**src/rtl/piso_serializer_pkg.sv**
```systemverilog
// Shared definitions for the parallel-in serial-out transmitter: FSM state
// encodings and a constant clog2 helper used to size the bit counter.
package piso_serializer_pkg;

  typedef enum logic [1:0] {
    ST_IDLE   = 2'd0,
    ST_SHIFT  = 2'd1,
    ST_PARITY = 2'd2
  } state_t;

  function automatic int clog2(input int value);
    int result;
    result = 0;
    while ((1 << result) < value) result++;
    return result;
  endfunction

endpackage

```
**src/rtl/piso_serializer_bit_counter.sv**
```systemverilog
// Loadable down-counter tracking the data bits still to send; it saturates
// at zero so an idle serializer never wraps.
module bit_counter
  import piso_serializer_pkg::*;
#(
  parameter int WIDTH = 16,
  parameter int CNT_W = clog2(WIDTH + 1)
) (
  input  logic             clk,
  input  logic             reset,
  input  logic             load,
  input  logic [CNT_W-1:0] load_value,
  input  logic             dec,
  output logic [CNT_W-1:0] count,
  output logic             zero_next
);

  always_ff @(posedge clk or negedge reset) begin
    if (!reset) begin
      count <= '0;
    end else if (load) begin
      count <= load_value;
    end else if (dec && (count != '0)) begin
      count <= count - 1'b1;
    end
  end

  // High on the edge that consumes the last remaining bit.
  assign zero_next = dec && !load && (count == CNT_W'(1));

endmodule

```
**src/rtl/piso_serializer.sv**
```systemverilog
// MSB-first parallel-in serial-out transmitter with a valid/ready load port.
// Define PISO_PARITY_EN to append an even-parity bit after the data bits.
module piso_serializer
  import piso_serializer_pkg::*;
#(
  parameter int WIDTH = 16,
  parameter int CNT_W = clog2(WIDTH + 1)
) (
  input  logic             clk,
  input  logic             reset,
  input  logic             enable,
  input  logic             load_valid,
  output logic             load_ready,
  input  logic [WIDTH-1:0] data_in,
  output logic             sout,
  output logic             sout_valid,
  output logic             sout_first,
  output logic             busy,
  output logic             done
);

  // Handshake: a word transfers on a rising edge where load_valid and
  // load_ready are both high; load_ready is high exactly in IDLE, and
  // load_valid/data_in are ignored in every other state.

  state_t             state, state_next;
  logic [WIDTH-1:0]   shreg;
  logic [CNT_W-1:0]   count;
  logic               last_bit;
  logic               load_fire;
  logic               shift_en;
  logic               done_next;
`ifdef PISO_PARITY_EN
  logic               parity;
`endif

  assign load_fire = (state == ST_IDLE) && load_valid;
  assign shift_en  = (state == ST_SHIFT) && enable;

  bit_counter #(
    .WIDTH (WIDTH),
    .CNT_W (CNT_W)
  ) u_bit_counter (
    .clk        (clk),
    .reset      (reset),
    .load       (load_fire),
    .load_value (CNT_W'(WIDTH)),
    .dec        (shift_en),
    .count      (count),
    .zero_next  (last_bit)
  );

  always_ff @(posedge clk or negedge reset) begin
    if (!reset) begin
      state <= ST_IDLE;
      done  <= 1'b0;
    end else begin
      state <= state_next;
      done  <= done_next;
    end
  end

  always_ff @(posedge clk or negedge reset) begin
    if (!reset) begin
      shreg <= '0;
    end else if (load_fire) begin
      shreg <= data_in;
    end else if (shift_en) begin
      shreg <= {shreg[WIDTH-2:0], 1'b0};
    end
  end

`ifdef PISO_PARITY_EN
  always_ff @(posedge clk or negedge reset) begin
    if (!reset) begin
      parity <= 1'b0;
    end else if (load_fire) begin
      parity <= ^data_in;
    end
  end
`endif

  always_comb begin
    state_next = state;
    done_next  = 1'b0;
    case (state)
      ST_IDLE: begin
        if (load_valid) state_next = ST_SHIFT;
      end
      ST_SHIFT: begin
        if (last_bit) begin
`ifdef PISO_PARITY_EN
          state_next = ST_PARITY;
`else
          state_next = ST_IDLE;
          done_next  = 1'b1;
`endif
        end
      end
      ST_PARITY: begin
`ifdef PISO_PARITY_EN
        if (enable) begin
          state_next = ST_IDLE;
          done_next  = 1'b1;
        end
`else
        state_next = ST_IDLE;
`endif
      end
      default: state_next = ST_IDLE;
    endcase
  end

  always_comb begin
    sout       = 1'b0;
    sout_valid = 1'b0;
    sout_first = 1'b0;
    busy       = 1'b0;
    load_ready = 1'b0;
    case (state)
      ST_IDLE: begin
        load_ready = 1'b1;
      end
      ST_SHIFT: begin
        sout       = shreg[WIDTH-1];
        sout_valid = 1'b1;
        sout_first = (count == CNT_W'(WIDTH));
        busy       = 1'b1;
      end
      ST_PARITY: begin
`ifdef PISO_PARITY_EN
        sout       = parity;
        sout_valid = 1'b1;
        busy       = 1'b1;
`endif
      end
      default: load_ready = 1'b0;
    endcase
  end

endmodule

```
**config.mk**
```make
export PLATFORM = ihp-sg13g2
export DESIGN_NAME = piso_serializer
export DESIGN_NICKNAME = d
export VERILOG_FILES = /design/src/rtl/piso_serializer_pkg.sv /design/src/rtl/piso_serializer_bit_counter.sv /design/src/rtl/piso_serializer.sv
export SDC_FILE = /design/constraint.sdc
export NUM_CORES = 1
export LEC_CHECK = 0
export BUFFER_PORTS_ARGS = -buffer_cell sg13g2_buf_2
export CORE_MARGIN = 17
export CORE_UTILIZATION = 30
export CTS_CLUSTER_SIZE = 4
export DETAILED_ROUTE_END_ITERATION = 10
export PLACE_DENSITY_LB_ADDON = 0.2
export SLEW_MARGIN = 20
export SYNTH_ARGS = -nofsm -noshare
export SYNTH_HDL_FRONTEND = slang
export SYNTH_SLANG_ARGS = --single-unit
```
**constraint.sdc**
```tcl
create_clock -name clk -period 1 [get_ports clk]
set_input_delay 0.05 -clock clk [delete_from_list [all_inputs] [get_ports clk]]
set_output_delay 0.05 -clock clk [all_outputs]
set_load 0.01 [all_outputs]
```
==> results of run 1 <==
[flip-flops by register name, indices dropped and copies added (netlist names)]
register / flops
state: 1
done: 1
u_bit_counter.count: 5
shreg: 16
[placed cells by master (no fill, tap or decap), types with 2 or more instances in the layout]
cell	count
nor2_1	2
a22oi_1	15
inv_1	19
o21ai_1	18
mux2_1	2
dfrbpq_1	23
a21oi_1	2
nor3_1	3
buf_2	28
nand2_1	4
buf_1	9
and3_1	2
buf_4	5
nand3_1	2
[Yosys cell counts, types with 2 or more instances]
cell / n / area share [%]
dfrbpq_1: 23 / 58
inv_1: 18 / 5.1
o21ai_1: 18 / 8.5
a22oi_1: 15 / 8.4
nand2_1: 4 / 1.5
nor3_1: 3 / 1.4
a21oi_1: 2 / 0.94
and3_1: 2 / 1.3
buf_4: 2 / 1.5
buf_8: 2 / 2.4
mux2_1: 2 / 1.9
nand3_1: 2 / 0.94
nor2_1: 2 / 0.75
[metal layers]
layer,up-vias,share of wire (%),global-route usage (%)
Metal3,6,43,6.236
Metal5,-,0,0
Metal4,0,0.87,0
Metal1,465,-,-
Metal2,361,56,11.00
[report_power, final]
| group | switching (mW) | total [mW] | internal, mW |
|---|---|---|---|
| registers | 0.164 | 1.89 | 1.72 |
| clock network | 0.187 | 0.375 | 0.187 |
| logic | 0.358 | 0.673 | 0.315 |
[worst max-delay path: stages, from the launching register on]
cell	delay, ns
dfrbpq_1	0.22
nor4_2	0.19
and3_1	0.17
buf_2	0.09
[worst paths after layout]
check	start	end	depth (start not counted)
setup reg to reg	state[0]	u_bit_counter.count[2]	3
max in group asynchronous	reset	shreg[13]	2
min in group asynchronous	reset	shreg[0]	1
setup / recovery	u_bit_counter.count[3]	sout_first	3
hold / removal	data_in[0]	shreg[0]	3
hold reg to reg	shreg[0]	shreg[0]	2
[cells by family after synthesis]
logic type             after synthesis  synth area share [%]
muxes                                2                 1.880
buffers and inverters               23                 9.401
DFF                                 23                 58.38
and+or+nand+nor                     23                 12.50
AOI/OAI and AO/OA                   35                 17.83
[layout make-up]
type | instances | area share [%]
inverters | 18 | 4.365
repair buffers | 37 | 14.23
multi-input cells | 60 | 27.73
clock buffers | 5 | 3.234
flip-flops and latches | 23 | 50.20
clock inverters | 1 | 0.2425
[what timing repair did]
action	CTS	global route
endpoints found under the hold margin	0	0
setup buffers	0	2
setup endpoints to repair	0	6
resized for setup	0	2
==> impl_metrics.env, run 1 <==
export IMPL_crit_path_end_kind="primary output"
export IMPL_place_congestion=0.4605
export IMPL_n_tap_cell=0
export IMPL_r2r_slack_ns=0.1
export IMPL_worst_hold_slack_ns=0.03480
export IMPL_hpwl_um=2710
export IMPL_place_inst=136
export IMPL_drv_fanout=0
export IMPL_num_rows=20
export IMPL_slew_headroom_pct=90.66
export IMPL_grt_ovfl_total=0
export IMPL_path_clk_slew_ns=0.04
export IMPL_hold_violations=0
export IMPL_critical_path_class="register to primary output"
export IMPL_core_sq_um=6024
export IMPL_drc_errors=0
export IMPL_arrival_ns=0.85
export IMPL_start_kind="register"
export IMPL_vias_per_cell=5.778
export IMPL_grt_pass1_wl_um=5666
export IMPL_cts_sinks=23
export IMPL_report_final_setup_viol=0
export IMPL_drt_pass1_iter_count=4
export IMPL_finClkSkew_ns=0.001584
export IMPL_ys_types=24
export IMPL_drtIter0Drc=26
export IMPL_numPortBuffers=25
export IMPL_setup_ws_ns=0.09500
export IMPL_placed_area_sq_um=2148
export IMPL_synth_area_sq_um=1931
export IMPL_fin_crit_sh_pct=90.50
export IMPL_synth_seq_cells=23
export IMPL_cts_buffers=5
export IMPL_drt_metal2_wl_um=2008
export IMPL_dp_slack_ns=0.1091
export IMPL_vias=832
export IMPL_leakagePower_nw=243.1
export IMPL_fmax_mhz=1105
export IMPL_avgSynthCellArea_sq_um=18.21
export IMPL_synth_warnings=1
export IMPL_total_power_mw=2.933
export IMPL_tns_ns=0
export IMPL_dr_wl_metal3_um=1519
export IMPL_initial_core_util_pct=32.05
export IMPL_status="complete, no violations"
export IMPL_area_growth_pct=16.26
export IMPL_grt_usage_pct=4.165
export IMPL_fp_dieW_um=114.2
export IMPL_die_area_sq_um=13050
export IMPL_syn_instance_count=106
export IMPL_fill_cells=394
export IMPL_multi_input_area_sq_um=622.3
export IMPL_drv_slew=0
export IMPL_ant_nets=0
export IMPL_cts_root_buf="buf_4"
export IMPL_seq_area_sq_um=1127
export IMPL_wl_metal4_um=31
export IMPL_fin_crit_ns=0.9050
export IMPL_design_area_sq_um=2244
export IMPL_totalWireLength_um=3559
export IMPL_ios=26
export IMPL_cp_data_required_time_ns=0.95
export IMPL_die_height_um=114.2
export IMPL_drt_wirelength_per_cell_um=24.72
export IMPL_layout_drive_gt1_share_pct=25.69
export IMPL_crit_fanout=5
export IMPL_clockBufferDepth=2
export IMPL_first_global_vias=875
export IMPL_fin_nets=165
export IMPL_hold_buffers=0
export IMPL_peakVddDrop_uv=10310
export IMPL_min_path_type="input pin to register"
export IMPL_rsz0062_at_grt="no"
export IMPL_syn_num_nets=126
export IMPL_antenna_cells=0
export IMPL_clock_latency_ns=0.19
export IMPL_cts_tree="done"
export IMPL_grt_start_max_net_pins=9
export IMPL_antenna_found_initial=0
export IMPL_cts_max_level=2
export IMPL_worst_pin_slew_ns=0.2342
export IMPL_layoutNonFillerInstCount=144
export IMPL_drv_cap=0
export IMPL_synth_ff_type="dfrbpq_1"
export IMPL_ys_seq_area_share_pct=58.38
export IMPL_utilization_pct=37.26
export IMPL_powerDensity_nw_per_um2=1307
Note: power is estimated with default switching activity, not from simulation.
==> inputs of run 2 (changes only) <==
--- a/config.mk
+++ b/config.mk
@@ -5,6 +5,7 @@
 export SDC_FILE = /design/constraint.sdc
 export NUM_CORES = 1
 export LEC_CHECK = 0
+export ABC_AREA = 1
 export BUFFER_PORTS_ARGS = -buffer_cell sg13g2_buf_2
 export CORE_MARGIN = 17
 export CORE_UTILIZATION = 30
@@ -14,4 +15,5 @@
 export SLEW_MARGIN = 20
 export SYNTH_ARGS = -nofsm -noshare
 export SYNTH_HDL_FRONTEND = slang
+export SYNTH_HIERARCHICAL = 1
 export SYNTH_SLANG_ARGS = --single-unit
==> constraint.sdc (replaced) <==
create_clock -name clk -period 0.9 [get_ports clk]
set_input_delay 0.045 -clock clk [delete_from_list [all_inputs] [get_ports clk]]
set_output_delay 0.045 -clock clk [all_outputs]
set_load 0.01 [all_outputs]
==> run 2 against run 1 <==
Effect of this change: wire length up 23%; via count rose by 46%; global-route usage is 0.14 points lower.
==> impl_metrics.env, run 2 <==
export IMPL_report_final_setup_viol=0
export IMPL_die_height_um=123.9
export IMPL_ant_nets=0
export IMPL_cts_sinks=23
export IMPL_first_global_vias=1262
export IMPL_largest_register_ff_count=16
export IMPL_drc_errors=0
export IMPL_n_tap_cell=0
export IMPL_cp_common_cell="buf_2"
export IMPL_largest_register="shreg"
export IMPL_holdPathStages=3
export IMPL_crit_chain="buf_2 > nand2b_1 > nor4_2 > buf_2"
export IMPL_drv_cap=0
export IMPL_cpMaxStageDelayCell="dfrbpq_2"
export IMPL_fin_crit_sh_pct=96.15
export IMPL_ys_top_cells_by_count="96 x nand2_1, 23 x dfrbpq_1, 21 x nand3_1"
export IMPL_design_area_sq_um=2910
export IMPL_num_rows=23
export IMPL_clockBufferDepth=2
export IMPL_layout_drive_gt1_share_pct=22.65
export IMPL_vias=1218
export IMPL_synth_area_sq_um=2422
export IMPL_place_congestion=0.4684
export IMPL_initial_core_util_pct=31.21
export IMPL_yosysMostFrequentCell="nand2_1"
export IMPL_grt_ovfl_total=0
export IMPL_layout_common_cells="95 x nand2_1, 28 x buf_2, 21 x nand3_1, 21 x dfrbpq_1, 17 x buf_1"
export IMPL_crit_path_end_kind="primary output"
export IMPL_fin_nets=253
export IMPL_r2r_slack_ns=0.04
export IMPL_top_regs="shreg (16), u_bit_counter/count (5)"
export IMPL_syn_instance_count=183
export IMPL_fin_crit_ns=0.8653
export IMPL_cts_root_buf="buf_4"
export IMPL_fp_dieW_um=123.9
export IMPL_worst_pin_slew_ns=0.2280
export IMPL_hold_violations=0
export IMPL_avgSynthCellArea_sq_um=13.24
export IMPL_worst_hold_path_endpoint="shreg[0]"
export IMPL_hpwl_um=3468
export IMPL_drv_slew=0
export IMPL_start_kind="register"
export IMPL_ys_types=24
export IMPL_synth_warnings=4
export IMPL_grt_pass1_wl_um=7092
export IMPL_ios=26
export IMPL_cp_data_required_time_ns=0.85
export IMPL_arrival_ns=0.82
export IMPL_antenna_found_initial=0
export IMPL_peakVddDrop_uv=12860
export IMPL_crit_path_start="state[0]"
export IMPL_setup_ws_ns=0.03467
export IMPL_synth_area_leaders="dfrbpq_1 47%, nand2_1 29%, nand3_1 7.9%"
export IMPL_area_growth_pct=20.15
export IMPL_totalWireLength_um=4393
export IMPL_antenna_cells=0
export IMPL_min_path_type="input pin to register"
export IMPL_synth_area_leader_cell="dfrbpq_1"
export IMPL_cts_buffers=5
export IMPL_path_buf_inv=2
export IMPL_numPortBuffers=25
export IMPL_critical_path_class="register to primary output"
export IMPL_path_clk_slew_ns=0.05
export IMPL_drtIter0Drc=65
export IMPL_slew_headroom_pct=90.91
export IMPL_grt_usage_pct=4.026
export IMPL_rr_startpoint="state[0]"
export IMPL_cp_top_family="buffers and inverters"
export IMPL_cts_max_level=2
export IMPL_hold_start="data_in[0]"
export IMPL_final_common_cell="nand2_1"
export IMPL_drt_pass1_iter_count=4
export IMPL_powerDensity_nw_per_um2=657.5
export IMPL_cts_tree="done"
export IMPL_leakagePower_nw=307.5
export IMPL_r2r_end="shreg[15]"
export IMPL_die_area_sq_um=15340
export IMPL_cpPeakStageDelay_ns=0.21
export IMPL_synth_top_area_share_pct=46.52
export IMPL_ys_seq_area_share_pct=46.52
export IMPL_synth_seq_cells=23
export IMPL_synth_ff_type="dfrbpq_1"
export IMPL_finClkSkew_ns=0.004888
export IMPL_drt_wirelength_per_cell_um=18.77
export IMPL_reg2regPathDepth=8
export IMPL_grt_start_max_net_pins=9
export IMPL_rsz0062_at_grt="yes"
export IMPL_crit_fanout=5
export IMPL_fmax_mhz=1156
export IMPL_dp_slack_ns=0.03604
export IMPL_drv_fanout=0
export IMPL_placed_area_sq_um=2789
export IMPL_clock_latency_ns=0.19
export IMPL_status="complete, no violations"
export IMPL_vias_per_cell=5.205
export IMPL_core_sq_um=7762
## run 2: cell types whose count changed in the layout (fill, tap and decap cells not counted), moves of 3 or more
cell | before | now
nand2_2 | 1 | 5
tielo | 0 | 4
buf_1 | 9 | 17
a22oi_1 | 15 | 1
nand3_1 | 2 | 21
nor3_1 | 3 | 0
nand2_1 | 4 | 95
inv_1 | 19 | 9
o21ai_1 | 18 | 2
buf_4 | 5 | 9
## run 2: metal layers
layer	GRT usage, %	wire length (um)	vias up
Metal1	-	-	685
Metal2	9.764	2329	528
Metal3	6.720	2051	5
Metal4	0	12	0
Metal5	0	0	-
## run 2: logic make-up after synthesis
family | Yosys count | synth area share (%)
and+or+nand+nor | 132 | 42.92
buffers and inverters | 19 | 7.041
xor gates and xnor gates | 1 | 0.5993
DFF | 23 | 46.52
other | 2 | 0.5993
AOI/OAI and AO/OA | 6 | 2.321
## run 2: worst register-to-register path, stage delays in order (launching register included)
cell	delay, ns
dfrbpq_2	0.20
inv_4	0.04
nand2_2	0.11
buf_2	0.13
buf_4	0.10
nand2_1	0.04
nand2_1	0.05
nand2_1	0.04
nand2_1	0.04
## run 2: power breakdown
group          switching [mW]  total, mW  internal, mW
logic                  0.0463     0.0794        0.0331
clock network           0.229      0.463         0.233
registers            0.000211       1.37          1.37
## run 2: timing repair
item	in CTS	in global routing
pin swaps	0	2
endpoints found under the setup margin	1	14
hold endpoints to repair	0	0
gates resized for setup	2	1
setup buffers	0	2
hold buffers	0	0
## run 2: how the worst max path moves through the flow
stage	to	cells past startpoint
2_1_floorplan	done	9
3_5_place_dp	done	8
3_3_place_gp	done	8
5_1_grt	sout_first	4
6_report	sout_first	4
4_1_cts	done	8
## run 2: metrics by stage
| stage | util (%) | hold WS (ns) | cells | setup TNS [ns] | power, mW |
|---|---|---|---|---|---|
| finish | 37.49 | 0.01809 | 234 | 0 | 1.914 |
| global route | 37.49 | 0.01458 | 234 | -0.1231 | 1.981 |
| CTS | 37.28 | 0.02057 | 232 | 0 | 1.931 |
| detailed placement | 35.93 | 0.2240 | 224 | 0 | 1.470 |
| global placement | 35.93 | 0.2242 | 224 | 0 | 1.470 |
| floorplan | - | 0.1420 | 186 | -0.04511 | 1.423 |
## run 2: cell type report
type	count	area, sq um
Inverter	12	90.72
Clock buffer	7	87.09
Sequential cell	23	1130
Timing Repair Buffer	47	420.9
Multi-Input combinational cell	139	1139
Clock inverter	1	5.443
Fill cell	538	4852
Tie cell	5	36.29
